File: config.mk
export PLATFORM = asap7
export DESIGN_NAME = io_uart_tx_fifo
export DESIGN_NICKNAME = d
export VERILOG_FILES = /design/src/rtl/io_uart_tx_fifo.sv
export SDC_FILE = /design/constraint.sdc
export NUM_CORES = 1
export LEC_CHECK = 0
export BUFFER_PORTS_ARGS = -buffer_cell BUFx4_ASAP7_75t_R
export CAP_MARGIN = 10
export CORE_ASPECT_RATIO = 1.4
export CORE_MARGIN = 1.2
export CORE_UTILIZATION = 42
export CORNER = BC
export DETAILED_ROUTE_END_ITERATION = 8
export GPL_TIMING_DRIVEN = 0
export PLACE_DENSITY = 0.86
export SYNTH_ARGS = -nofsm -noshare
export SYNTH_HDL_FRONTEND = slang
export SYNTH_SLANG_ARGS = --single-unit
export TNS_END_PERCENT = 50
File: constraint.sdc
# times in ps, capacitances in fF
create_clock -name clk -period 161 [get_ports clk]
set_input_delay 32.2 -clock clk [delete_from_list [all_inputs] [get_ports clk]]
set_output_delay 32.2 -clock clk [all_outputs]
set_load 3 [all_outputs]
File: src/rtl/io_uart_tx_fifo.sv
// rtl/io_uart_tx_fifo.sv - buffered 8N1 UART transmitter on the CPU IO bus; FIFO enabled by UART_TX_FIFO_EN
module io_uart_tx_fifo #(
   parameter int CLK_FREQ_HZ = 10000000,
   parameter int BAUD_RATE   = 1000000,
   parameter int FIFO_DEPTH  = 16
) (
   input  logic        clk,
   input  logic        reset,
   input  logic        io_wr,
   input  logic [31:0] io_addr,
   input  logic [31:0] io_wdata,
   output logic [31:0] io_rdata,
   output logic        uart_tx,
   output logic        tx_busy,
   output logic        tx_empty_irq
);

   localparam int DIV = CLK_FREQ_HZ / BAUD_RATE;
   localparam int CW  = (DIV > 1) ? $clog2(DIV) : 1;

   typedef enum logic [1:0] {IDLE, START, DATA, STOP} state_t;

   state_t        state;
   state_t        state_next;
   logic [CW-1:0] baud_cnt;
   logic [2:0]    bit_idx;
   logic [7:0]    shift;
   logic [7:0]    head;
   logic          baud_last;
   logic          pop;
   logic          push;
   logic          wr_data;
   logic          wr_status;
   logic          fifo_empty;
   logic          fifo_full;
   logic          status_full;
   logic          overflow;
   logic [31:0]   count32;
   logic [31:0]   status;
   logic          unused_ok;

   assign wr_data   = io_wr & io_addr[3];
   assign wr_status = io_wr & io_addr[4];
   assign push      = wr_data & ~fifo_full;
   assign baud_last = (baud_cnt == CW'(DIV - 1));

`ifdef UART_TX_FIFO_EN
   localparam int AW = $clog2(FIFO_DEPTH);

   logic [7:0]  mem [FIFO_DEPTH];
   logic [AW:0] wr_ptr;
   logic [AW:0] rd_ptr;
   logic [AW:0] count;

   // Pointers carry one extra wrap bit so full and empty are distinguishable
   assign count       = wr_ptr - rd_ptr;
   assign fifo_empty  = (wr_ptr == rd_ptr);
   assign fifo_full   = (wr_ptr[AW] != rd_ptr[AW]) && (wr_ptr[AW-1:0] == rd_ptr[AW-1:0]);
   assign head        = mem[rd_ptr[AW-1:0]];
   assign status_full = fifo_full;
   assign count32     = 32'(count);

   // Advance read/write pointers on pop/push
   always_ff @(posedge clk or posedge reset) begin
      if (reset) begin
         wr_ptr <= '0;
         rd_ptr <= '0;
      end else begin
         if (push) wr_ptr <= wr_ptr + (AW+1)'(1);
         if (pop)  rd_ptr <= rd_ptr + (AW+1)'(1);
      end
   end

   // Byte storage; contents are don't-care until written, so no reset
   always_ff @(posedge clk) begin
      if (push) mem[wr_ptr[AW-1:0]] <= io_wdata[7:0];
   end
`else
   logic       hold_valid;
   logic [7:0] hold_data;

   // Depth-1 mode: the transmitter as a whole holds one byte, so a write is
   // refused while anything is pending or on the line (legacy !uart_ready)
   assign fifo_empty  = ~hold_valid;
   assign fifo_full   = tx_busy;
   assign head        = hold_data;
   assign status_full = tx_busy;
   assign count32     = {31'b0, hold_valid};

   // Holding register filled by a CPU write, drained by the FSM
   always_ff @(posedge clk or posedge reset) begin
      if (reset) begin
         hold_valid <= 1'b0;
         hold_data  <= 8'h00;
      end else if (push) begin
         hold_valid <= 1'b1;
         hold_data  <= io_wdata[7:0];
      end else if (pop) begin
         hold_valid <= 1'b0;
      end
   end
`endif

   // Sticky overflow: a dropped write wins over a same-cycle clear
   always_ff @(posedge clk or posedge reset) begin
      if (reset)
         overflow <= 1'b0;
      else if (wr_data && fifo_full)
         overflow <= 1'b1;
      else if (wr_status && io_wdata[10])
         overflow <= 1'b0;
   end

   // FSM state register
   always_ff @(posedge clk or posedge reset) begin
      if (reset) state <= IDLE;
      else       state <= state_next;
   end

   // FSM next state and pop decision; STOP chains straight into START when data waits
   always_comb begin
      state_next = state;
      pop        = 1'b0;
      case (state)
         IDLE:  if (!fifo_empty) begin
                   pop        = 1'b1;
                   state_next = START;
                end
         START: if (baud_last) state_next = DATA;
         DATA:  if (baud_last && bit_idx == 3'd7) state_next = STOP;
         STOP:  if (baud_last) begin
                   if (!fifo_empty) begin
                      pop        = 1'b1;
                      state_next = START;
                   end else begin
                      state_next = IDLE;
                   end
                end
         default: state_next = IDLE;
      endcase
   end

   // FSM outputs: line level per state, decoded from state so reset forces it high at once
   always_comb begin
      uart_tx = 1'b1;
      case (state)
         START:   uart_tx = 1'b0;
         DATA:    uart_tx = shift[0];
         default: uart_tx = 1'b1;
      endcase
   end

   // Baud counter restarts on every state entry and bit; shift register loads on pop
   always_ff @(posedge clk or posedge reset) begin
      if (reset) begin
         baud_cnt <= '0;
         bit_idx  <= 3'd0;
         shift    <= 8'h00;
      end else begin
         if (state == IDLE || state_next != state || baud_last)
            baud_cnt <= '0;
         else
            baud_cnt <= baud_cnt + CW'(1);

         if (state != DATA)
            bit_idx <= 3'd0;
         else if (baud_last)
            bit_idx <= bit_idx + 3'd1;

         if (pop)
            shift <= head;
         else if (state == DATA && baud_last)
            shift <= {1'b0, shift[7:1]};
      end
   end

   assign tx_busy      = ~fifo_empty | (state != IDLE);
   assign tx_empty_irq = fifo_empty & (state == IDLE);
   assign status       = {21'b0, overflow, status_full, 3'b0, count32[5:0]};
   assign io_rdata     = io_addr[4] ? status : 32'b0;

   assign unused_ok = ^{io_addr[31:5], io_addr[2:0], io_wdata[31:11], io_wdata[9:8], count32[31:6]};

endmodule

File: asap7_excerpts/config.mk
# From asap7/config.mk (excerpt)
# A value set with ?= is a default, which the design's own settings replace.
export DONT_USE_CELLS          = *x1p*_ASAP7* *xp*_ASAP7*
export DONT_USE_CELLS          += SDF* ICG*
export IO_PLACER_H             ?= M4
export IO_PLACER_V             ?= M5
export PLACE_DENSITY ?= 0.60
export MIN_ROUTING_LAYER       ?= M2
export MIN_CLK_ROUTING_LAYER   ?= M4
export MAX_ROUTING_LAYER       ?= M7
File: asap7_excerpts/tech.lef
# From asap7/lef/asap7_tech_1x_201209.lef (excerpt)
LAYER M1
  TYPE ROUTING ;
  DIRECTION VERTICAL ;
  PITCH 0.036 ;
  WIDTH 0.018 ;
END M1
LAYER M2
  TYPE ROUTING ;
  DIRECTION HORIZONTAL ;
  WIDTH 0.018 ;
  PITCH 0.045 0.036 ;
END M2
LAYER M3
  TYPE ROUTING ;
  DIRECTION VERTICAL ;
  PITCH 0.036 ;
  WIDTH 0.018 ;
END M3
LAYER M4
  TYPE ROUTING ;
  DIRECTION HORIZONTAL ;
  PITCH 0.048 ;
  WIDTH 0.024 ;
END M4
LAYER M5
  TYPE ROUTING ;
  DIRECTION VERTICAL ;
  PITCH 0.048 ;
  WIDTH 0.024 ;
END M5
LAYER M6
  TYPE ROUTING ;
  DIRECTION HORIZONTAL ;
  PITCH 0.064 ;
  WIDTH 0.032 ;
END M6
LAYER M7
  TYPE ROUTING ;
  DIRECTION VERTICAL ;
  PITCH 0.064 ;
  WIDTH 0.032 ;
  TYPE ROUTING ;
  DIRECTION VERTICAL ;
END M7
# From asap7/lef/asap7sc7p5t_28_R_1x_220121a.lef (excerpt)
SITE asap7sc7p5t
  CLASS CORE ;
  SIZE 0.054 BY 0.270 ;
END asap7sc7p5t
File: asap7_excerpts/setRC.tcl
# From asap7/setRC.tcl (excerpt)
# Resistance in kohm and capacitance in fF, per um of wire. Final timing uses extracted values instead.
set_layer_rc -layer M2 -resistance 4.62311E-02 -capacitance 1.84542E-01
set_layer_rc -layer M3 -resistance 3.63251E-02 -capacitance 1.53955E-01
set_layer_rc -layer M4 -resistance 2.03083E-02 -capacitance 1.89434E-01
set_layer_rc -layer M5 -resistance 1.93005E-02 -capacitance 1.71593E-01
set_layer_rc -layer M6 -resistance 1.18619E-02 -capacitance 1.76146E-01
set_layer_rc -layer M7 -resistance 1.25311E-02 -capacitance 1.47030E-01
set_wire_rc -signal -resistance 3.23151E-02 -capacitance 1.73323E-01
set_wire_rc -clock -resistance 5.13971E-02 -capacitance 1.44549E-01
File: asap7_excerpts/cells.lib
/* An excerpt, not the whole library; the values are those that the flow read. It holds, for a
   selection of cell families, the type with the most instances after synthesis of the first run. It
   also covers part of the worst setup path after layout of the first run. Delay tables are given
   for some arcs of that path, cut to the rows and columns near its slews and loads. The other
   tables are samples, cut to their first index points. All files have the units and conditions of
   the first. Other cells, attributes and tables are omitted. */
/* asap7/lib/NLDM/asap7sc7p5t_INVBUF_RVT_FF_nldm_220122.lib.gz */
library (asap7sc7p5t_INVBUF_RVT_FF_nldm_211120) {
  delay_model : table_lookup;
  capacitive_load_unit (1,ff);
  leakage_power_unit : "1pW";
  time_unit : "1ps";
  voltage_unit : "1V";
  input_threshold_pct_fall : 50;
  input_threshold_pct_rise : 50;
  nom_temperature : 0;
  nom_voltage : 0.77;
  output_threshold_pct_fall : 50;
  output_threshold_pct_rise : 50;
  slew_lower_threshold_pct_fall : 10;
  slew_lower_threshold_pct_rise : 10;
  slew_upper_threshold_pct_fall : 90;
  slew_upper_threshold_pct_rise : 90;
  operating_conditions (PVT_0P77V_0C) {
    process : 1;
    temperature : 0;
    voltage : 0.77;
  }
  lu_table_template (delay_template_7x7_x1) {
    variable_1 : input_net_transition;
    variable_2 : total_output_net_capacitance;
  }
  power_lut_template (power_template_7x7_x1) {
    variable_1 : input_transition_time;
    variable_2 : total_output_net_capacitance;
  }
  cell (BUFx2_ASAP7_75t_R) {
    area : 0.0729;
    leakage_power () {
      value : 86.9786;
    }
    pin (Y) {
      direction : output;
      function : "A";
      internal_power () {
        related_pin : "A";
        rise_power (power_template_7x7_x1) {
          index_1 ("5, 10, 20");
          index_2 ("1.44, 2.88");
          values ( \
            "0.225307, 0.235589", \
            "0.218563, 0.227516", \
            "0.212837, 0.219092" \
          );
        }
      }
    }
    pin (A) {
      direction : input;
      capacitance : 0.577042;
    }
  }
  cell (BUFx6f_ASAP7_75t_R) {
    area : 0.1458;
    pin (Y) {
      direction : output;
      function : "A";
      timing () {
        related_pin : "A";
        timing_sense : positive_unate;
        timing_type : combinational;
        cell_rise (delay_template_7x7_x1) {
          index_1 ("5, 10, 20");
          index_2 ("5.76, 11.52, 23.04");
          values ( \
            "12.8783, 15.8158, 21.211", \
            "14.4453, 17.3573, 22.7503", \
            "17.0001, 19.9247, 25.3504" \
          );
        }
        cell_fall (delay_template_7x7_x1) {
          index_1 ("5, 10, 20, 40");
          index_2 ("2.88, 5.76, 11.52");
          values ( \
            "11.6621, 13.293, 16.0337", \
            "13.3651, 14.9841, 17.745", \
            "16.4406, 18.0847, 20.795", \
            "20.8547, 22.59, 25.426" \
          );
        }
      }
    }
    pin (A) {
      direction : input;
      capacitance : 1.33316;
    }
  }
  cell (INVx1_ASAP7_75t_R) {
    area : 0.04374;
    leakage_power () {
      value : 32.6162;
    }
    pin (Y) {
      direction : output;
      function : "!A";
    }
    pin (A) {
      direction : input;
      capacitance : 0.683716;
    }
  }
  cell (INVx6_ASAP7_75t_R) {
    area : 0.11664;
    pin (Y) {
      direction : output;
      function : "!A";
      timing () {
        related_pin : "A";
        timing_sense : negative_unate;
        timing_type : combinational;
        cell_fall (delay_template_7x7_x1) {
          index_1 ("10, 20");
          index_2 ("5.76, 11.52, 23.04");
          values ( \
            "6.56404, 9.11547, 13.6997", \
            "8.30547, 11.6861, 16.925" \
          );
        }
      }
    }
    pin (A) {
      direction : input;
      capacitance : 3.86653;
    }
  }
}
/* asap7/lib/NLDM/asap7sc7p5t_SIMPLE_RVT_FF_nldm_211120.lib.gz */
library (asap7sc7p5t_SIMPLE_RVT_FF_nldm_250407) {
  lu_table_template (delay_template_7x7) {
    variable_1 : input_net_transition;
    variable_2 : total_output_net_capacitance;
  }
  cell (AND2x4_ASAP7_75t_R) {
    area : 0.1458;
    pin (Y) {
      direction : output;
      function : "(A * B)";
      timing () {
        related_pin : "A";
        timing_sense : positive_unate;
        timing_type : combinational;
        cell_fall (delay_template_7x7) {
          index_1 ("5, 10, 20");
          index_2 ("2.88, 5.76");
          values ( \
            "14.2719, 16.503", \
            "15.9704, 18.202", \
            "19.2737, 21.5035" \
          );
        }
      }
    }
    pin (A) {
      direction : input;
      capacitance : 1.12829;
    }
    pin (B) {
      direction : input;
      capacitance : 1.0873;
    }
  }
  cell (NAND2x1_ASAP7_75t_R) {
    area : 0.08748;
    cell_leakage_power : 73.0228;
    leakage_power () {
      value : 73.0228;
    }
    pin (Y) {
      direction : output;
      function : "(!A) + (!B)";
    }
    pin (A) {
      direction : input;
      capacitance : 1.07898;
    }
    pin (B) {
      direction : input;
      capacitance : 1.08055;
    }
  }
  cell (NAND2x2_ASAP7_75t_R) {
    area : 0.1458;
    pin (Y) {
      direction : output;
      function : "(!A) + (!B)";
      timing () {
        related_pin : "B";
        timing_sense : negative_unate;
        timing_type : combinational;
        cell_rise (delay_template_7x7) {
          index_1 ("5, 10, 20");
          index_2 ("1.44, 2.88");
          values ( \
            "6.34255, 8.44249", \
            "7.92297, 10.0419", \
            "10.1703, 12.9648" \
          );
        }
      }
    }
    pin (A) {
      direction : input;
      capacitance : 2.09909;
    }
    pin (B) {
      direction : input;
      capacitance : 2.22176;
    }
  }
}
/* asap7/lib/NLDM/asap7sc7p5t_SEQ_RVT_FF_nldm_220123.lib */
library (asap7sc7p5t_SEQ_RVT_FF_nldm_220123) {
  lu_table_template (delay_template_7x7) {
    variable_1 : input_net_transition;
    variable_2 : total_output_net_capacitance;
  }
  power_lut_template (passive_power_template_7x1) {
    variable_1 : input_transition_time;
  }
  cell (DFFASRHQNx1_ASAP7_75t_R) {
    area : 0.37908;
    leakage_power () {
      value : 190.671;
    }
    pin (QN) {
      direction : output;
      function : "IQN";
      timing () {
        related_pin : "CLK";
        timing_sense : non_unate;
        timing_type : rising_edge;
        cell_fall (delay_template_7x7) {
          index_1 ("10, 20, 40");
          index_2 ("0.72, 1.44, 2.88");
          values ( \
            "38.0546, 41.9779, 48.2945", \
            "40.8568, 44.7739, 51.0991", \
            "45.0069, 48.9207, 55.2367" \
          );
        }
      }
    }
    pin (CLK) {
      direction : input;
      capacitance : 0.503152;
      internal_power () {
        when : "(!D * !RESETN * !SETN * !QN)";
        rise_power (passive_power_template_7x1) {
          index_1 ("5, 10, 20");
          values ( \
            "0.3345, 0.32966, 0.324972" \
          );
        }
      }
    }
    pin (D) {
      direction : input;
      capacitance : 0.623429;
    }
    pin (RESETN) {
      direction : input;
      capacitance : 0.802909;
    }
    pin (SETN) {
      direction : input;
      capacitance : 1.16446;
    }
    ff (IQN,IQNN) {
      clear : "!SETN";
      clocked_on : "CLK";
      next_state : "!D";
      preset : "!RESETN";
    }
  }
}
### Use of the excerpt's cells after synthesis of the first run

Cells by type
* BUFx2: count 33, total area 2.406 um2
* DFFASRHQNx1: count 27, total area 10.235 um2
* INVx1: count 25, total area 1.094 um2
* NAND2x1: count 16, total area 1.400 um2
* BUFx6f: count 2, total area 0.292 um2
* AND2x4: count 1, total area 0.146 um2
* NAND2x2: count 1, total area 0.146 um2
* INVx6: count 1, total area 0.117 um2
* types not in the excerpt (21): count 79, total area 9.054 um2
* total: count 185, total area 24.888 um2

### Cell delays on the worst setup path of the routed design of the first run

Extracted parasitics: loads include the wires, and delays are computed at the effective capacitance, not at the whole load.

* path type: flip-flop to output port
* clock arrival at the launching flip-flop: 38.4 ps

Arcs
* DFFASRHQNx1: pins CLK to QN, edges rise to fall, wire delay to the input 0.0 ps, slew at the input 35.3 ps, load capacitance 1.63 fF, cell delay 48.7 ps, output arrival 87.1 ps
* BUFx6f: pins A to Y, edges fall to fall, wire delay to the input 0.3 ps, slew at the input 20.5 ps, load capacitance 4.39 fF, cell delay 17.3 ps, output arrival 104.6 ps
* AND2x4: pins A to Y, edges fall to fall, wire delay to the input 0.5 ps, slew at the input 7.9 ps, load capacitance 3.14 fF, cell delay 15.3 ps, output arrival 120.4 ps
* NAND2x2: pins B to Y, edges fall to rise, wire delay to the input 0.3 ps, slew at the input 8.3 ps, load capacitance 2.35 fF, cell delay 8.7 ps, output arrival 129.4 ps
* BUFx6f: pins A to Y, edges rise to rise, wire delay to the input 0.1 ps, slew at the input 17.6 ps, load capacitance 6.30 fF, cell delay 16.3 ps, output arrival 145.9 ps
* INVx6: pins A to Y, edges rise to fall, wire delay to the input 0.9 ps, slew at the input 10.7 ps, load capacitance 2.53 fF, cell delay 5.2 ps, output arrival 152.0 ps
* BUFx6f: pins A to Y, edges fall to fall, wire delay to the input 0.1 ps, slew at the input 5.1 ps, load capacitance 3.47 fF, cell delay 11.9 ps, output arrival 164.0 ps

* arrival: 164.5 ps
* data required time: 128.8 ps
* setup slack: -35.7 ps

==> results of run 1 <==
per-stage QoR:
step | total power (W) | setup TNS [ps] | utilization [%] | hold WS (ps)
6_report | 0.000367 | -660 | 61.3 | 9.14
5_1_grt | 0.000378 | -754 | 61.3 | 7.01
4_1_cts | 0.000367 | -626 | 59.9 | 8.93
3_5_place_dp | 0.000260 | -297 | 54.5 | 47.0
2_1_floorplan | 0.000244 | -177 | - | 36.7
3_3_place_gp | 0.000260 | -276 | 54.5 | 46.5
critical path: stages, from the launching register on:
cell,delay (ps)
DFFASRHQNx1,49
BUFx6f,17
AND2x4,15
NAND2x2,9
BUFx6f,16
INVx6,5
BUFx6f,12
path summary, 6_finish.rpt:
kind | from | endpoint | slack, ps
max in group asynchronous | reset | shift[0] | 95
setup reg to reg | state[0] | head[3] | -32
setup / recovery | state[0] | tx_empty_irq | -36
hold reg to reg | overflow | overflow | 48
hold / removal | io_wdata[7] | head[7] | 9
min in group asynchronous | reset | baud_cnt[2] | 31
routing by layer:
layer  part of all wire [%]  up-vias  global-route usage (%)
M7                        0        -                       0
M6                        0        0                       0
M5                      4.5        0                    2.12
M4                      8.3       22                    2.03
M3                       53       88                    12.2
M2                       34      940                    12.1
M1                        -      714                       -
logic make-up after synthesis:
logic type / count (synthesis) / synth area share, %
other: 2 / 0.351
xor gates and xnor gates: 2 / 1.29
AOI/OAI and AO/OA: 42 / 22.0
DFF: 27 / 41.1
and+or+nand+nor: 48 / 18.5
buffers and inverters: 64 / 16.8
registers in the layout, indices dropped and copies added, names as in the netlist:
| signal | count |
|---|---|
| head | 8 |
| state | 2 |
| hold_valid | 1 |
| baud_cnt | 4 |
| overflow | 1 |
| bit_idx | 3 |
| shift | 8 |
layout by cell type, fill, tap and decap left out:
| cell | n |
|---|---|
| NAND3x2 | 1 |
| BUFx4 | 14 |
| NOR2x1 | 1 |
| TIEHIx1 | 27 |
| BUFx4f | 1 |
| NAND2x1 | 9 |
| AOI21x1 | 1 |
| AO21x1 | 4 |
| OR4x1 | 2 |
| NAND2x2 | 8 |
| BUFx6f | 17 |
| OR2x2 | 1 |
| AO32x1 | 1 |
| INVx4 | 1 |
| AND2x2 | 4 |
| INVx6 | 1 |
| INVx1 | 23 |
| OR5x1 | 1 |
| OR3x1 | 11 |
| AO31x2 | 7 |
| BUFx12f | 1 |
| DFFASRHQNx1 | 27 |
| AOI22x1 | 1 |
| BUFx3 | 14 |
| TIELOx1 | 29 |
| INVx2 | 2 |
| XOR2x2 | 2 |
| NOR2x2 | 1 |
| AND3x1 | 5 |
| OA211x2 | 8 |
| OA21x2 | 11 |
| AND2x4 | 3 |
| BUFx2 | 34 |
| AND5x2 | 1 |
| OAI21x1 | 9 |
power groups by stage:
stage                     Sequential [W]  Combinational (W)  Clock [W]
after floorplan                 0.000197          0.0000464          0
after global placement          0.000197          0.0000626          0
after detailed placement        0.000197          0.0000628          0
after CTS                       0.000191          0.0000635   0.000112
after global routing            0.000191          0.0000686   0.000118
final                           0.000191          0.0000648   0.000111
timing repair:
action                                  in CTS  in global routing
pin swaps                                    4                  4
setup buffers                               15                  4
endpoints found under the setup margin      26                 27
cloned                                       2                  1
gates resized for setup                     28                 12
hold buffers                                 0                  0
cell type report:
type / count / share of cell area [%]
plain buffers: 38 / 9.73
clock buffers: 3 / 0.623
clock inverters: 1 / 0.249
inverters: 26 / 3.53
multi-input cells: 92 / 31.8
flip-flops and latches: 27 / 29.2
well taps: 66 / 5.49
tie cells: 56 / 6.98
repair buffers: 40 / 12.4
==> metrics, run 1 <==
Peak VDD IR=4210 µV; setup slack at placement=-20.0 ps; M3 wire len=247 µm; leakage=between 20 and 25 nW; initial core utilization=43.5%; final WL=~470 µm; Area contributors post-synth=DFFASRHQNx1 (41%), BUFx2 (9.7%), AO31x2 (6.6%); Vias=1,764; failing checks=negative setup slack; Die Wd=around 9 µm; Final Instance Area=around 35 µm²; placer congestion estimate=0.502; antenna viol nets, final=0; area of the die=102 µm²; average cell area after synthesis=0.135 µm²; final worst slack=-35.7 ps; count of nets after finishing=351; Yosys top cell by area=DFFASRHQNx1; fin crit share=122%; post-placement cell count=324; FMAX=approximately 5.1 GHz; Switching Share=32.4%; CP endpoint kind=output pin; PwrDens=about 10,000 nW/µm²; n_diodes=0; first-pass GRT wire length=787 µm; Pint=0.000248 W; Setup Crit Path Kind=register to output pin; prevailing post-synth register cell=DFFASRHQNx1; RSZ-0062 raised after global routing=yes; Reg area=10.2 µm²; Worst Setup Start Kind=register; Post-Syn Area=24.9 µm²; top-count cell post-synth=BUFx2; IO buf count=19; status=finished, violations left; Hold Path Cell Cnt=2; TritonCTS Buffers=3; TritonRoute pass-1 iters=2; grt ovf=0; Comb pwr share=between 15 and 20%; cell count after synthesis=approximately 190; Tightest Pin Transition=168 ps; CP required=129 ps; Finish-stage setup viols=25; Die Y-Extent=11.5 µm; Ports=between 100 and 150; routed len/inst=1.35 µm; clk buf depth=2; Via-to-Cell Ratio=5.05; Clock transition at path regs=35 ps; DRT iter0 DRCs=24; synth unique cells=29; GRT Total Usage=between 5 and 6%; worst min-delay path class=input pin to register; CP max FO=4; asr flop ratio synth=between 90% and 100%; Final Max Tran Viols=0; Area Growth Syn to Fin=40.9%; reported net switching power=0.000119 W; Cell Area, Placed=31.2 µm²; WL M2=161 µm; # H-tree levels=1; # DRC=0; Slew HR=47.5%; area of the multi-input gates=11.2 µm²; yosys warns=1; largest net degree at the start of global routing=28; sequential-to-total area share from yosys stat=41.1%; cells on worst reg2reg path=10; row count=33; CTS tree=built; Fillers=270; Core Area=57.3 µm²; sequential power share=between 50% and 60%; routed wl M4=39 µm; CTS root buffer=BUFx2; CTS Sinks=27; Synth top cells by count=BUFx2 (33), DFFASRHQNx1 (27), INVx1 (25); share of layout cells above drive strength 1=46.6%; clock power share=between 30% and 40%; final number of hold-violating endpoints=0; Final Skew=3.94 ps; Max Cap Viol=0; Yosys top cell area share=41.1%; Synth Register Bits=27; Clock Latency Late Sink=39 ps; Critical Path AT=roughly 160 ps; hpwl dp=around 320 µm; Final min period=197 ps; Finished Layout Cells=349; vias in the first global route=1,705
Note: power is estimated with default switching activity, not from simulation.
==> run 2: changes to the inputs <==
--- a/config.mk
+++ b/config.mk
@@ -13,7 +13,7 @@
 export CORNER = BC
 export DETAILED_ROUTE_END_ITERATION = 8
 export GPL_TIMING_DRIVEN = 0
-export PLACE_DENSITY = 0.86
+export PLACE_DENSITY = 0.77
 export SYNTH_ARGS = -nofsm -noshare
 export SYNTH_HDL_FRONTEND = slang
 export SYNTH_SLANG_ARGS = --single-unit
==> metrics, run 2 (same netlist as run 1, synthesis figures left out) <==
status=finished, violations left; failing checks=negative setup slack; worst min-delay path class=input pin to register; Worst Setup Start Kind=register; FMAX=5.13 GHz (+0.96%); PwrDens=11,600 nW/µm² (+11%); first-pass GRT wire length=791 µm (+0.51%); clk buf depth=2 (unchanged); row count=33 (unchanged); M4 track demand over resource=2.96% (+0.93 points); Die Y-Extent=11.5 µm (unchanged); Power Total=0.000403 W (+9.7%); share of layout cells above drive strength 1=44.9% (-1.8 points); Vias=1,767 (+0.17%); initial core utilization=43.5% (unchanged); antenna viol nets, final=0 (unchanged); most common cell after layout, fill and taps aside=BUFx2; area of the die=102 µm² (unchanged); leakage=24.1 nW (-3.3%); hpwl dp=335 µm (+3.2%); n_diodes=0 (unchanged); CP endpoint kind=output pin; CTS root buffer=BUFx2; DRT iter0 DRCs=47 (+96%); Setup Crit Path Kind=register to output pin; Slew HR=48.0% (+0.43 points); CP required=129 ps (about the same); Ports=102 (unchanged); Final min period=195 ps (-1.87 ps); Critical Path AT=163 ps (-2 ps); routed len/inst=1.37 µm (+1.5%); IO buf count=19 (unchanged); Clock transition at path regs=35 ps (about the same); Peak VDD IR=4210 µV (-0.20%); Cell Area, Placed=31.2 µm² (unchanged); placer congestion estimate=0.492 (-2.0%); final WL=477 µm (+1.5%); M2 usage=10.5% (-1.5 points); Fillers=291 (+7.8%); M3 wire len=255 µm (+3.2%); Final Skew=2.90 ps (-1.04 ps); grt ovf=0 (unchanged); Die Wd=8.91 µm (unchanged); Finished Layout Cells=349 (unchanged); fin util=60.7% (-0.59 points); Final Instance Area=34.7 µm² (-0.96%); Final Max Tran Viols=0 (unchanged); routed wl M4=53 µm (+36%); GRT Total Usage=5.92% (+0.090 points); largest net degree at the start of global routing=28 (unchanged); Tightest Pin Transition=166 ps (-1.37 ps); Max Cap Viol=0 (unchanged); M3 usage=12.9% (+0.75 points); Core Area=57.3 µm² (unchanged); CTS tree=built; CTS Sinks=27 (unchanged); WL M2=149 µm (-7.5%); CP max FO=4 (unchanged); fin crit share=121% (-1.2 points); Area Growth Syn to Fin=39.6%; count of nets after finishing=351 (unchanged); TritonCTS Buffers=3 (unchanged); final number of hold-violating endpoints=0 (unchanged); # H-tree levels=1 (unchanged); Via-to-Cell Ratio=5.06 (+0.17%); # DRC=0 (unchanged); most frequent cells in the layout=BUFx2 (33), TIELOx1 (29), DFFASRHQNx1 (27), TIEHIx1 (27), INVx1 (22); Finish-stage setup viols=25 (unchanged); RSZ-0062 raised after global routing=yes; TritonRoute pass-1 iters=2 (unchanged); final worst slack=-33.8 ps (+1.87 ps); vias in the first global route=1,729 (+1.4%); reg-to-reg setup timing slack=-22 ps (+10 ps); Clock Latency Late Sink=38 ps (about the same); GRT busiest layer=M3; post-placement cell count=324 (unchanged)
run 2: layout make-up:
class	count	area (µm²)	area share (%)
buffer	38	3.41	9.82
clock buffer	4	0.452	1.30
inverter	26	1.25	3.61
multi-input combinational	92	10.9	31.3
sequential	27	10.2	29.5
tap	66	1.92	5.54
tie	56	2.45	7.05
timing repair buffer	40	4.16	12.0
run 2: worst max-delay path: stages, from the launching register on:
cell         delay [ps]
DFFASRHQNx1          47
BUFx6f               17
AND2x4               15
NAND2x2              14
AND2x4               18
BUFx6f               12
run 2: power by group:
group          internal [W]  switching [W]  leakage, nW
sequential         0.000191    0.000000312         3.24
combinational     0.0000275      0.0000376         20.5
clock             0.0000680      0.0000784        0.359
run 2: layer usage:
| metal | vias up | share of wire [%] |
|---|---|---|
| M1 | 714 | - |
| M2 | 937 | 31 |
| M3 | 95 | 53 |
| M4 | 21 | 11 |
| M5 | 0 | 4.2 |
| M6 | 0 | 0 |
| M7 | - | 0 |
run 2: through the flow:
step	setup WS, ps	TNS (ps)	hold WS, ps
after detailed placement	-21.4	-316	46.7
final	-33.8	-416	9.16
after floorplan	-11.0	-177	36.7
after CTS	-35.7	-553	9.47
after global placement	-20.7	-290	46.5
after global routing	-39.6	-560	8.24
run 2: final timing paths:
check	endpoint	start	cells after the start
max	io_rdata[9]	state[0]	5
min	head[5]	io_wdata[5]	2
max reg2reg	shift[6]	state[0]	7
min reg2reg	overflow	overflow	2
max in group asynchronous	shift[7]	reset	2
min in group asynchronous	baud_cnt[0]	reset	2
run 2: timing repair:
item / CTS / global route
resized for setup: 26 / 8
hold buffers: 0 / 0
setup endpoints to repair: 26 / 29
setup buffers: 14 / 6
cloned: 2 / 0
pin swaps: 4 / 10
